<file path="src/rtl/playback_timer_controller.sv">
// Playback timer sequencer: STOP/PLAY/PAUSE/SEEK control of a BCD m:ss Timer from debounced buttons.
// Optional hold-to-repeat seeking is enabled by defining AUTOREPEAT_EN.
module playback_timer_controller #(
   parameter int SEEK_STEP   = 10,
   parameter int MAX_SECONDS = 599
`ifdef AUTOREPEAT_EN
   , parameter int REPEAT_CYCLES = 25_000_000
`endif
) (
   input  logic       clk,
   input  logic       reset,
   input  logic       play_btn,
   input  logic       stop_btn,
   input  logic       fwd_btn,
   input  logic       rew_btn,
   input  logic [3:0] seconds0,
   input  logic [3:0] seconds1,
   input  logic [3:0] minutes0,
   output logic       timer_count,
   output logic       timer_reset,
   output logic [8:0] timer_adder,
   output logic [1:0] state,
   output logic       at_end
);

   localparam logic [1:0] ST_STOP  = 2'b00;
   localparam logic [1:0] ST_PLAY  = 2'b01;
   localparam logic [1:0] ST_PAUSE = 2'b10;
   localparam logic [1:0] ST_SEEK  = 2'b11;
   localparam logic [9:0] MAX_C    = 10'(MAX_SECONDS);
   localparam logic [7:0] STEP_C   = 8'(SEEK_STEP);

   logic       play_q_r, stop_q_r, fwd_q_r, rew_q_r;
   logic       ret_play_r;
   logic       play_press_s, stop_press_s, fwd_press_s, rew_press_s;
   logic       fwd_edge_s, rew_edge_s, any_press_s;
   logic [9:0] cur_s, room_s;
   logic [7:0] fwd_mag_s, rew_mag_s;
   logic [8:0] fwd_step_s, rew_step_s;
   logic [1:0] next_state_s;
   logic       next_count_s, next_reset_s, next_end_s, next_ret_s;
   logic [8:0] next_adder_s;

   // Edge detection, current time and clamped seek steps
   always_comb begin
      play_press_s = play_btn & ~play_q_r;
      stop_press_s = stop_btn & ~stop_q_r;
      fwd_edge_s   = fwd_btn & ~fwd_q_r;
      rew_edge_s   = rew_btn & ~rew_q_r;
      cur_s = ({6'd0, minutes0} * 10'd60) + ({6'd0, seconds1} * 10'd10) + {6'd0, seconds0};
      room_s = (cur_s >= MAX_C) ? 10'd0 : (MAX_C - cur_s);
      fwd_mag_s  = (room_s < {2'b00, STEP_C}) ? room_s[7:0] : STEP_C;
      rew_mag_s  = (cur_s < {2'b00, STEP_C}) ? cur_s[7:0] : STEP_C;
      fwd_step_s = {1'b0, fwd_mag_s};
      rew_step_s = 9'd0 - {1'b0, rew_mag_s};
   end

`ifdef AUTOREPEAT_EN
   localparam int CNT_W = $clog2(REPEAT_CYCLES + 1);
   localparam logic [CNT_W-1:0] CNT_LAST = CNT_W'(REPEAT_CYCLES - 1);

   logic [CNT_W-1:0] hold_cnt_r;
   logic             held_s, rep_fire_s, hold_clear_s;

   // Synthetic presses from a held seek button; real edges take precedence
   always_comb begin
      held_s     = fwd_btn | rew_btn;
      rep_fire_s = held_s && ((state == ST_PLAY) || (state == ST_PAUSE))
                   && (hold_cnt_r == CNT_LAST) && !(fwd_edge_s | rew_edge_s);
      fwd_press_s  = fwd_edge_s | (rep_fire_s & fwd_btn);
      rew_press_s  = rew_edge_s | (rep_fire_s & ~fwd_btn & rew_btn);
      hold_clear_s = (next_state_s != state) && (next_state_s != ST_SEEK) && (state != ST_SEEK);
   end

   // Hold counter: restarts on every seek press, clears on release or a real state change
   always_ff @(posedge clk or posedge reset) begin
      if (reset) begin
         hold_cnt_r <= '0;
      end else if (!held_s || (state == ST_STOP) || hold_clear_s
                   || fwd_edge_s || rew_edge_s || rep_fire_s) begin
         hold_cnt_r <= '0;
      end else if (hold_cnt_r != CNT_LAST) begin
         hold_cnt_r <= hold_cnt_r + 1'b1;
      end else begin
         hold_cnt_r <= hold_cnt_r;
      end
   end
`else
   // Seeks come from button edges only
   always_comb begin
      fwd_press_s = fwd_edge_s;
      rew_press_s = rew_edge_s;
   end
`endif

   // Next-state and next-output decode with stop > play > fwd > rew priority
   always_comb begin
      any_press_s  = play_press_s | stop_press_s | fwd_press_s | rew_press_s;
      next_state_s = state;
      next_count_s = 1'b0;
      next_reset_s = 1'b0;
      next_adder_s = 9'd0;
      next_end_s   = 1'b0;
      next_ret_s   = ret_play_r;
      case (state)
         ST_STOP: begin
            if (play_press_s) begin
               next_state_s = ST_PLAY;
               next_count_s = 1'b1;
            end else begin
               next_state_s = ST_STOP;
            end
         end
         ST_PLAY, ST_PAUSE: begin
            if (stop_press_s) begin
               next_state_s = ST_STOP;
               next_reset_s = 1'b1;
            end else if (play_press_s) begin
               next_state_s = (state == ST_PLAY) ? ST_PAUSE : ST_PLAY;
               next_count_s = (state == ST_PAUSE);
            end else if (fwd_press_s && (fwd_step_s != 9'd0)) begin
               next_state_s = ST_SEEK;
               next_adder_s = fwd_step_s;
               next_ret_s   = (state == ST_PLAY);
            end else if (!fwd_press_s && rew_press_s && (rew_step_s != 9'd0)) begin
               next_state_s = ST_SEEK;
               next_adder_s = rew_step_s;
               next_ret_s   = (state == ST_PLAY);
            end else if ((state == ST_PLAY) && !any_press_s && (cur_s == MAX_C)) begin
               next_state_s = ST_STOP;
               next_reset_s = 1'b1;
               next_end_s   = 1'b1;
            end else begin
               next_count_s = (state == ST_PLAY);
            end
         end
         ST_SEEK: begin
            if (stop_press_s) begin
               next_state_s = ST_STOP;
               next_reset_s = 1'b1;
            end else if (ret_play_r) begin
               next_state_s = ST_PLAY;
               next_count_s = 1'b1;
            end else begin
               next_state_s = ST_PAUSE;
            end
         end
         default: begin
            next_state_s = ST_STOP;
            next_reset_s = 1'b1;
         end
      endcase
   end

   // Registered outputs, button history and seek origin
   always_ff @(posedge clk or posedge reset) begin
      if (reset) begin
         state       <= ST_STOP;
         timer_count <= 1'b0;
         timer_reset <= 1'b1;
         timer_adder <= 9'd0;
         at_end      <= 1'b0;
         ret_play_r  <= 1'b0;
         play_q_r    <= 1'b0;
         stop_q_r    <= 1'b0;
         fwd_q_r     <= 1'b0;
         rew_q_r     <= 1'b0;
      end else begin
         state       <= next_state_s;
         timer_count <= next_count_s;
         timer_reset <= next_reset_s;
         timer_adder <= next_adder_s;
         at_end      <= next_end_s;
         ret_play_r  <= next_ret_s;
         play_q_r    <= play_btn;
         stop_q_r    <= stop_btn;
         fwd_q_r     <= fwd_btn;
         rew_q_r     <= rew_btn;
      end
   end

endmodule

</file>
<file path="config.mk">
export PLATFORM = asap7
export DESIGN_NAME = playback_timer_controller
export DESIGN_NICKNAME = d
export VERILOG_FILES = /design/src/rtl/playback_timer_controller.sv
export SDC_FILE = /design/constraint.sdc
export NUM_CORES = 1
export LEC_CHECK = 0
export BUFFER_PORTS_ARGS = -buffer_cell BUFx2_ASAP7_75t_R
export CAP_MARGIN = 20
export CORE_MARGIN = 2.5
export CORE_UTILIZATION = 46
export CORNER = WC
export CTS_CLUSTER_SIZE = 20
export DETAILED_ROUTE_END_ITERATION = 16
export PLACE_DENSITY = 0.68
export SLEW_MARGIN = 0
export SYNTH_ARGS = -nofsm -noshare
export SYNTH_HDL_FRONTEND = slang
export SYNTH_SLANG_ARGS = --single-unit
</file>
<file path="constraint.sdc">
# times in ps, capacitances in fF
create_clock -name clk -period 2440 [get_ports clk]
set_input_delay 488 -clock clk [delete_from_list [all_inputs] [get_ports clk]]
set_output_delay 488 -clock clk [all_outputs]
set_load 10 [all_outputs]
</file>
==> implementation parameters, run 1 <==
Parameter                              Value

Cells and area
  Most frequent standard cell in the layout excluding fill and tap cells    BUFx2
  Final antenna diode count    0
  Layout fillers    368
  Area of all placed cells without fillers    34.1 µm²
  Utilization of the core after routing    53.3%
  Highest-count cells in the layout ignoring fill and taps    BUFx2 (36), INVx1 (30), AND2x2 (20)
  Non-filler cells, final    348
  Area Overhead vs Synth    9.36%
  Nets    313
  Ratio of cells with drive above 1 in the final layout    40.3%

Clocking
  Clock-pin transition on the worst setup and hold timing paths    41 ps
  Hold buffer count at cts    0
  Post-CTS setup-driven buffer insertion count    0
  Clock tree from TritonCTS    built
  Clock Sink Count    15
  H-tree levels    1
  Total of cells resized after clock tree synthesis    0
  Later-pin clock latency in the skew report    64 ps
  Clock Tree Root    BUFx2
  CTS buffer count    3
  Maximum buffer depth of the clock tree    2

Floorplan
  Row Count    29
  Width of the die    13.2 µm
  Core region area    63.8 µm²
  Die ar.    175 µm²
  Count of boundary I/O pins    32
  Initial standard-cell utilization of the core    48.8%
  Die Span Y    13.2 µm

Critical path
  Critical Path AT    1362 ps
  Reg2reg path depth    7
  Crit path buffers/inverters    3
  Critical path peak fanout    9
  FF-to-FF Start    state[0]
  Library cell contributing the largest single delay on the critical path    FAx1
  Crit path required time    2476 ps
  Delay contributed by the slowest stage of the critical path    188 ps
  Setup slack, reg-to-reg    2016 ps
  Element type at the critical path end    flop
  Worst Setup SP    minutes0[0]
  Gate family responsible for the most delay along the worst path    adder cells
  Cell occurring most often along the worst timing path    FAx1
  Startpoint types    input port
  Type of the worst setup path    input port to flop
  CP cell instances    BUFx2 -> INVx2 -> FAx1 -> NAND2x1 -> FAx1 -> INVx1 -> FAx1 -> AO32x1 -> OAI21x1 -> AO211x2 -> AND5x1 -> AO21x1 -> AND5x1 -> OR3x1
  Levels on crit path    14

Synth
  Number of synthesis warnings    1
  Post-synth cell types    41
  Gate Count Post-Synth    258
  Mapped Avg Cell Area    0.121 µm²
  Seq/Total Area, Yosys    18.3%
  Primary flip-flop cell chosen by synthesis mapping    DFFASRHQNx1
  Yosys reg bits    15
  Post-synth ARST share    100%
  Cell area after technology mapping    31.1 µm²

Hold path
  Path class of the lowest-slack min-delay path    flop to flop
  Number of instances on the worst hold path    2
  Beginning of the worst hold path    ret_play_r

Detailed routing
  Average detailed-routed wire length per instance    1.69 µm
  Count of antenna-violating nets left after detailed routing    0
  Post-detailed-routing wire length    589 µm
  Detailed-route vias per instance    6.54
  Drt initial violations    70
  Via Count    2,276
  # DRC    0
  First drt pass iteration count    2

Power and ir drop
  Power per cell area    1010 nW/µm²
  Relative contribution of sequential cells to total power    18.6%
  Clock power frac    8.8%
  Combinational power share    72.6%
  Leakage    338 nW
  Overall power consumption    0.0344 mW
  Switching share of power    48.8%
  Net switching power of the design    0.0168 mW
  Internal Dissipation    0.0173 mW
  Worst IR drop on VDD    0.280 mV

STA
  Final setup vio count    0
  Shortest clock period the worst path allows after layout    1326 ps
  Unrepaired setup endpoints after global routing    false
  Slew HR    28.6%
  Final TNS setup    0 ps
  Crit path setup slack, layout    1114 ps
  Final hold violation count    0
  Post-Route Skew    5.55 ps
  Final period util    54.3%
  Final hold slack    113 ps
  Max Transition Viols Final    0
  Maximum clock rate    0.754 GHz
  Worst Tran Pin Value    228 ps

Placed design
  Half-perimeter wire length after detailed placement    509 µm
  Pre-CTS setup slack    1038 ps
  Placed cell count    344
  Cell area reported after detailed placement    33.8 µm²
  Count of port buffers added during placement    31
  Final Wtd Congestion    0.530

Global route
  Maximum number of pins on one net before global-route repair    16
  Total track usage    4.03%
  GRT overflow    0
  Global-route wire length before repair    977 µm
  Vias in the first global route    2,130

Flow run
  Max-cap viol count    0

Outcome
  Status    completed
-- layer usage --
layer,wire length [µm],global-route usage (%)
M2,229,8.53
M6,0,0
M3,294,8.34
M7,0,0
M4,43,1.23
M5,22,1.36
-- area by class of cell --
| class | count | area (µm²) | share of cell area [%] |
|---|---|---|---|
| multi-input cells | 191 | 21.9 | 64.3 |
| flip-flops and latches | 15 | 5.69 | 16.7 |
| repair buffers | 32 | 2.33 | 6.85 |
| well taps | 58 | 1.69 | 4.97 |
| inverters | 33 | 1.49 | 4.37 |
| tie cells | 15 | 0.656 | 1.93 |
| clock buffers | 4 | 0.292 | 0.856 |
-- registers in the layout (all words and copies together) (netlist names) --
name,count
at_end,1
fwd_q_r,1
play_q_r,1
ret_play_r,1
rew_q_r,1
state,2
stop_q_r,1
timer_adder,5
timer_count,1
timer_reset,1
-- power groups by stage --
stage | clock network, mW | logic, mW | registers (mW)
2_1_floorplan | 0 | 0.0230 | 0.00639
3_3_place_gp | 0 | 0.0250 | 0.00654
3_5_place_dp | 0 | 0.0251 | 0.00654
4_1_cts | 0.00311 | 0.0251 | 0.00641
5_1_grt | 0.00333 | 0.0262 | 0.00648
6_report | 0.00303 | 0.0250 | 0.00641
-- cell usage after synthesis (all sizes together), types with 2 or more instances --
cell type,count,area [µm²]
AO21,15,1.31
AO221,2,0.292
OA21,7,0.714
NAND2,18,1.63
OAI21,3,0.350
AO211,2,0.467
MAJ,2,0.262
XNOR2,13,2.13
BUF,18,2.01
OA221,2,0.467
NOR2,7,0.612
AND3,17,1.49
AOI21,6,0.700
AOI211,3,0.525
OA31,3,0.656
OR2,8,0.700
OR3,11,0.962
INV,33,1.49
XOR2,6,0.962
AND5,6,0.700
AND2,21,1.90
AO32,2,0.233
OR4,3,0.306
DFFASRHQN,15,5.69
FA,4,0.816
OA22,2,0.292
AND4,12,1.25
OA211,11,1.28
-- cell families after synthesis --
| family | after synthesis | synth area share, % |
|---|---|---|
| buffers and inverters | 51 | 11.2 |
| and+or+nand+nor | 105 | 32.0 |
| adders and majority gates | 6 | 3.46 |
| DFF | 15 | 18.3 |
| AOI/OAI and AO/OA | 61 | 25.0 |
| other | 1 | 0.140 |
| xor gates and xnor gates | 19 | 9.93 |
-- final timing paths --
| kind | to |
|---|---|
| setup / recovery | timer_count |
| hold / removal | ret_play_r |
| setup reg to reg | state[1] |
| hold reg to reg | ret_play_r |
| max in group asynchronous | timer_reset |
| min in group asynchronous | ret_play_r |
-- worst register-to-register path, stage by stage (launching register included) --
cell         delay (ps)
DFFASRHQNx1         112
INVx1                43
AND3x1               51
AND5x1               75
NAND3x2              28
INVx2                17
OR5x1                31
OA31x2               40
Power figures use the tool's default switching activity.
==> inputs of run 2 (changes only) <==
PLACE_DENSITY = 0.7   (was 0.68)
clock period = 1165 ps   (was 2440 ps; I/O delays follow)
==> run 2 against run 1 <==
Against the previous run: register-to-register slack worse by 1300 ps; clock-buffer cell count is the same; via count rose by 0.88%; clock skew is 0.49 ps higher; die area stayed put; non-clock buffer count up 2.
==> implementation parameters, run 2 (synthesis results as in run 1) <==
Parameter                              Value

Detailed routing
  Via Count    2,296
  Average detailed-routed wire length per instance    1.69 µm
  Post-detailed-routing wire length    590 µm
  Detailed-route vias per instance    6.56
  Drt initial violations    38
  # DRC    0
  Count of antenna-violating nets left after detailed routing    0
  First drt pass iteration count    4

Critical path
  Library cell contributing the largest single delay on the critical path    FAx1
  Worst Setup SP    seconds1[0]
  Delay contributed by the slowest stage of the critical path    94 ps
  Levels on crit path    14
  Cell occurring most often along the worst timing path    FAx1
  Startpoint types    input port
  Crit path buffers/inverters    3
  CP cell instances    BUFx2 -> XNOR2x2 -> FAx1 -> INVx1 -> FAx1 -> INVx1 -> FAx1 -> AO32x1 -> OA211x2 -> AO211x2 -> AND5x1 -> AO21x1 -> AND5x1 -> OR4x1
  Critical Path AT    1010 ps
  Crit path required time    1202 ps
  Critical path peak fanout    10
  Element type at the critical path end    flop
  Reg2reg path depth    7
  Type of the worst setup path    input port to flop
  Gate family responsible for the most delay along the worst path    adder cells
  FF-to-FF Start    state[0]

Clocking
  Hold buffer count at cts    0
  Maximum buffer depth of the clock tree    2
  Post-CTS setup-driven buffer insertion count    0
  Clock Tree Root    BUFx2
  Clock-pin transition on the worst setup and hold timing paths    41 ps
  Clock Sink Count    15
  Later-pin clock latency in the skew report    64 ps
  Clock tree from TritonCTS    built
  Total of cells resized after clock tree synthesis    0
  H-tree levels    1
  CTS buffer count    3

Cells and area
  Area of all placed cells without fillers    34.2 µm²
  Number of flip-flops in the largest register    5
  Highest-count cells in the layout ignoring fill and taps    BUFx2 (38), INVx1 (30), AND2x2 (20)
  Nets    315
  Ratio of cells with drive above 1 in the final layout    40.8%
  Largest Register    timer_adder
  Layout fillers    367
  Final antenna diode count    0
  Biggest regs    timer_adder x5, state x2
  Register area    5.69 µm²
  Area Overhead vs Synth    9.83%
  Most frequent standard cell in the layout excluding fill and tap cells    BUFx2
  Multi-input gate area in the final layout    21.9 µm²

STA
  Final hold slack    114 ps
  Final setup vio count    0
  Maximum clock rate    1.03 GHz
  Slew HR    44.9%
  Max Transition Viols Final    0
  Final hold violation count    0
  Final period util    83.6%
  Worst Tran Pin Value    176 ps
  Unrepaired setup endpoints after global routing    false
  Shortest clock period the worst path allows after layout    973 ps
  Final TNS setup    0 ps
  Post-Route Skew    6.04 ps

Placed design
  Cell area reported after detailed placement    33.9 µm²
  Final Wtd Congestion    0.526
  Count of port buffers added during placement    31
  Half-perimeter wire length after detailed placement    510 µm

Hold path
  Beginning of the worst hold path    state[0]
  Number of instances on the worst hold path    2
  Path class of the lowest-slack min-delay path    flop to flop

Flow run
  Max-cap viol count    0

Power and ir drop
  Worst IR drop on VDD    0.577 mV
  Leakage    340 nW
  Power per cell area    2110 nW/µm²

Outcome
  Status    completed

Floorplan
  Initial standard-cell utilization of the core    48.8%
  Row Count    29
  Count of boundary I/O pins    32
  Die ar.    175 µm²
  Die Span Y    13.2 µm
  Width of the die    13.2 µm
  Core region area    63.8 µm²

Global route
  Maximum number of pins on one net before global-route repair    16
  Total track usage    3.96%
  GRT overflow    0
  Global-route wire length before repair    967 µm
  Vias in the first global route    2,091
==> run 2: cell count changes in the layout (fill, tap and decap cells not counted) <==
cell and change:
BUFx2 +2
==> run 2: worst paths after layout <==
path,to,slack [ps]
setup / recovery,state[0],192
hold / removal,timer_reset,114
setup reg to reg,state[1],738
hold reg to reg,timer_reset,114
max in group asynchronous,timer_reset,894
min in group asynchronous,ret_play_r,208
==> run 2: layer usage <==
layer  global-route usage [%]  vias to the layer above  wire, µm
M6                          0                        0         0
M3                       8.36                       99       297
M2                       8.39                     1241       232
M4                       1.16                       14        45
M1                          -                      942         -
M7                          0                        -         0
M5                       1.14                        0        14
==> run 2: area by class of cell <==
class / instances / area share (%)
clock buffer: 4 / 0.853
inverter: 33 / 4.35
multi-input combinational: 191 / 64.1
sequential: 15 / 16.6
tap: 58 / 4.94
tie: 15 / 1.92
timing repair buffer: 34 / 7.25
==> run 2: where the power goes <==
| part | internal, mW | total [mW] | switching (mW) | leakage (nW) |
|---|---|---|---|---|
| Combinational | 0.0219 | 0.0524 | 0.0302 | 304 |
| Clock | 0.00271 | 0.00635 | 0.00364 | 3.77 |
| Sequential | 0.0118 | 0.0134 | 0.00159 | 31.7 |
| Total | 0.0364 | 0.0722 | 0.0354 | 340 |
==> run 2: metrics by stage <==
step	instances	setup WS [ps]	utilization [%]	power [mW]
after floorplan	272	85.9	-	0.0612
after global routing	350	166	53.6	0.0751
after CTS	350	193	53.6	0.0724
after detailed placement	346	123	53.1	0.0662
final	350	192	53.6	0.0722
after global placement	346	138	53.1	0.0659
==> run 2: worst register-to-register path, stage delays in order, from the launching register on <==
cell,delay (ps)
DFFASRHQNx1,113
INVx1,43
AND3x1,54
AND5x1,75
NAND3x2,27
INVx2,17
OR5x1,31
OA31x2,39
==> inputs of run 3 (changes only) <==
PLACE_DENSITY = 0.68   (was 0.7)
clock period = 930 ps   (was 1165 ps; I/O delays follow)
==> run 3 against run 2 <==
Against the previous run: global-route usage grew 0.12 points; worst setup slack lost 120 ps; worst hold slack lost 1.0 ps; flip-flop and latch count is the same; combinational power grew 31%; register-to-register slack lost 230 ps; final area grew 3.5%; power grew 33%; die area is the same; critical path type unchanged; highest routed layer unchanged.
==> implementation parameters, run 3 (synthesis results as in run 1) <==
Parameter                              Value

Outcome
  Status    completed

Global route
  Vias in the first global route    2,103
  Total track usage    4.08%
  Maximum number of pins on one net before global-route repair    16
  Global-route wire length before repair    986 µm
  GRT overflow    0

Clocking
  Maximum buffer depth of the clock tree    2
  Clock tree from TritonCTS    built
  Clock Tree Root    BUFx2
  H-tree levels    1
  Later-pin clock latency in the skew report    65 ps
  CTS buffer count    3
  Total of cells resized after clock tree synthesis    0
  Clock Sink Count    15
  Clock-pin transition on the worst setup and hold timing paths    44 ps
  Post-CTS setup-driven buffer insertion count    0
  Hold buffer count at cts    0

Cells and area
  Final antenna diode count    0
  Layout fillers    376
  Most frequent standard cell in the layout excluding fill and tap cells    BUFx2
  Ratio of cells with drive above 1 in the final layout    43.0%
  Utilization of the core after routing    55.5%
  Highest-count cells in the layout ignoring fill and taps    BUFx2 (47), INVx1 (30), AND2x2 (19)
  Biggest regs    timer_adder x5, state x2
  Nets    325
  Largest Register    timer_adder
  Number of flip-flops in the largest register    5
  Area Overhead vs Synth    13.7%

Floorplan
  Initial standard-cell utilization of the core    48.8%
  Row Count    29
  Die Span Y    13.2 µm
  Width of the die    13.2 µm
  Die ar.    175 µm²
  Core region area    63.8 µm²
  Count of boundary I/O pins    32

Detailed routing
  Average detailed-routed wire length per instance    1.64 µm
  First drt pass iteration count    2
  Via Count    2,409
  # DRC    0
  M3 Routed Length    268 µm
  M4 Routed Length    53 µm
  Count of antenna-violating nets left after detailed routing    0
  Routed M2 length    251 µm
  Detailed-route vias per instance    6.69
  Post-detailed-routing wire length    592 µm
  Drt initial violations    30

STA
  Final hold violation count    0
  Final hold slack    113 ps
  Worst Tran Pin Value    198 ps
  Final period util    92.7%
  Unrepaired setup endpoints after global routing    false
  Crit path setup slack, layout    67.7 ps
  Post-Route Skew    6.42 ps
  Max Transition Viols Final    0
  Shortest clock period the worst path allows after layout    862 ps
  Final setup vio count    0
  Slew HR    38.1%
  Maximum clock rate    1.16 GHz

Placed design
  Count of port buffers added during placement    31
  Final Wtd Congestion    0.544
  Half-perimeter wire length after detailed placement    512 µm
  Pre-CTS setup slack    -7.64 ps

Critical path
  Critical Path AT    898 ps
  Type of the worst setup path    input port to flop
  Element type at the critical path end    flop
  Startpoint types    input port
  Crit path required time    966 ps
  Critical path peak fanout    7

Hold path
  Path class of the lowest-slack min-delay path    flop to flop

Flow run
  Max-cap viol count    0

Power and ir drop
  Power per cell area    2720 nW/µm²
  Leakage    359 nW
  Worst IR drop on VDD    0.708 mV
## run 3: worst paths after layout
| path | start | endpoint | slack, ps | cells past startpoint |
|---|---|---|---|---|
| max | minutes0[0] | timer_adder[2] | 68 | 15 |
| min | state[0] | timer_reset | 113 | 2 |
| max reg2reg | stop_q_r | state[1] | 504 | 7 |
| min reg2reg | state[0] | timer_reset | 113 | 2 |
| max in group asynchronous | reset | timer_reset | 677 | 2 |
| min in group asynchronous | reset | stop_q_r | 161 | 2 |
## run 3: through the flow
step | power (mW) | instance area [µm²] | cells | TNS [ps]
final | 0.0962 | 35.4 | 360 | 0
after global routing | 0.100 | 35.4 | 360 | 0
after CTS | 0.0967 | 35.4 | 360 | 0
after detailed placement | 0.0857 | 35.0 | 356 | -22.8
after global placement | 0.0856 | 35.0 | 356 | 0
after floorplan | 0.0775 | 32.3 | 272 | -478
## run 3: report_power, final
group | total (mW) | switching, mW | internal (mW)
clock network | 0.0110 | 0.00488 | 0.00610
logic | 0.0684 | 0.0386 | 0.0295
registers | 0.0168 | 0.00202 | 0.0147
## run 3: layer usage
| layer | global-route usage [%] | vias to the layer above | share of wire, % |
|---|---|---|---|
| M7 | 0 | - | 0 |
| M6 | 0 | 0 | 0 |
| M5 | 1.34 | 0 | 3.4 |
| M4 | 1.00 | 17 | 9.0 |
| M3 | 7.48 | 134 | 45 |
| M2 | 9.97 | 1296 | 42 |
| M1 | - | 962 | - |
## run 3: critical path, stage by stage
cell	delay [ps]
BUFx2	42
XNOR2x1	48
FAx1	84
INVx1	34
FAx1	44
INVx1	33
FAx1	46
BUFx2	55
AND4x1	48
OR4x1	33
OA22x2	35
OA21x2	52
AND5x1	79
AND3x1	45
OA21x2	32
## run 3: area by class of cell
| cell class | instances | area [µm²] | area share (%) |
|---|---|---|---|
| clock buffer | 4 | 0.423 | 1.19 |
| tap | 58 | 1.69 | 4.78 |
| multi-input combinational | 191 | 22.1 | 62.5 |
| inverter | 33 | 1.60 | 4.53 |
| timing repair buffer | 44 | 3.21 | 9.06 |
| sequential | 15 | 5.69 | 16.1 |
| tie | 15 | 0.656 | 1.85 |
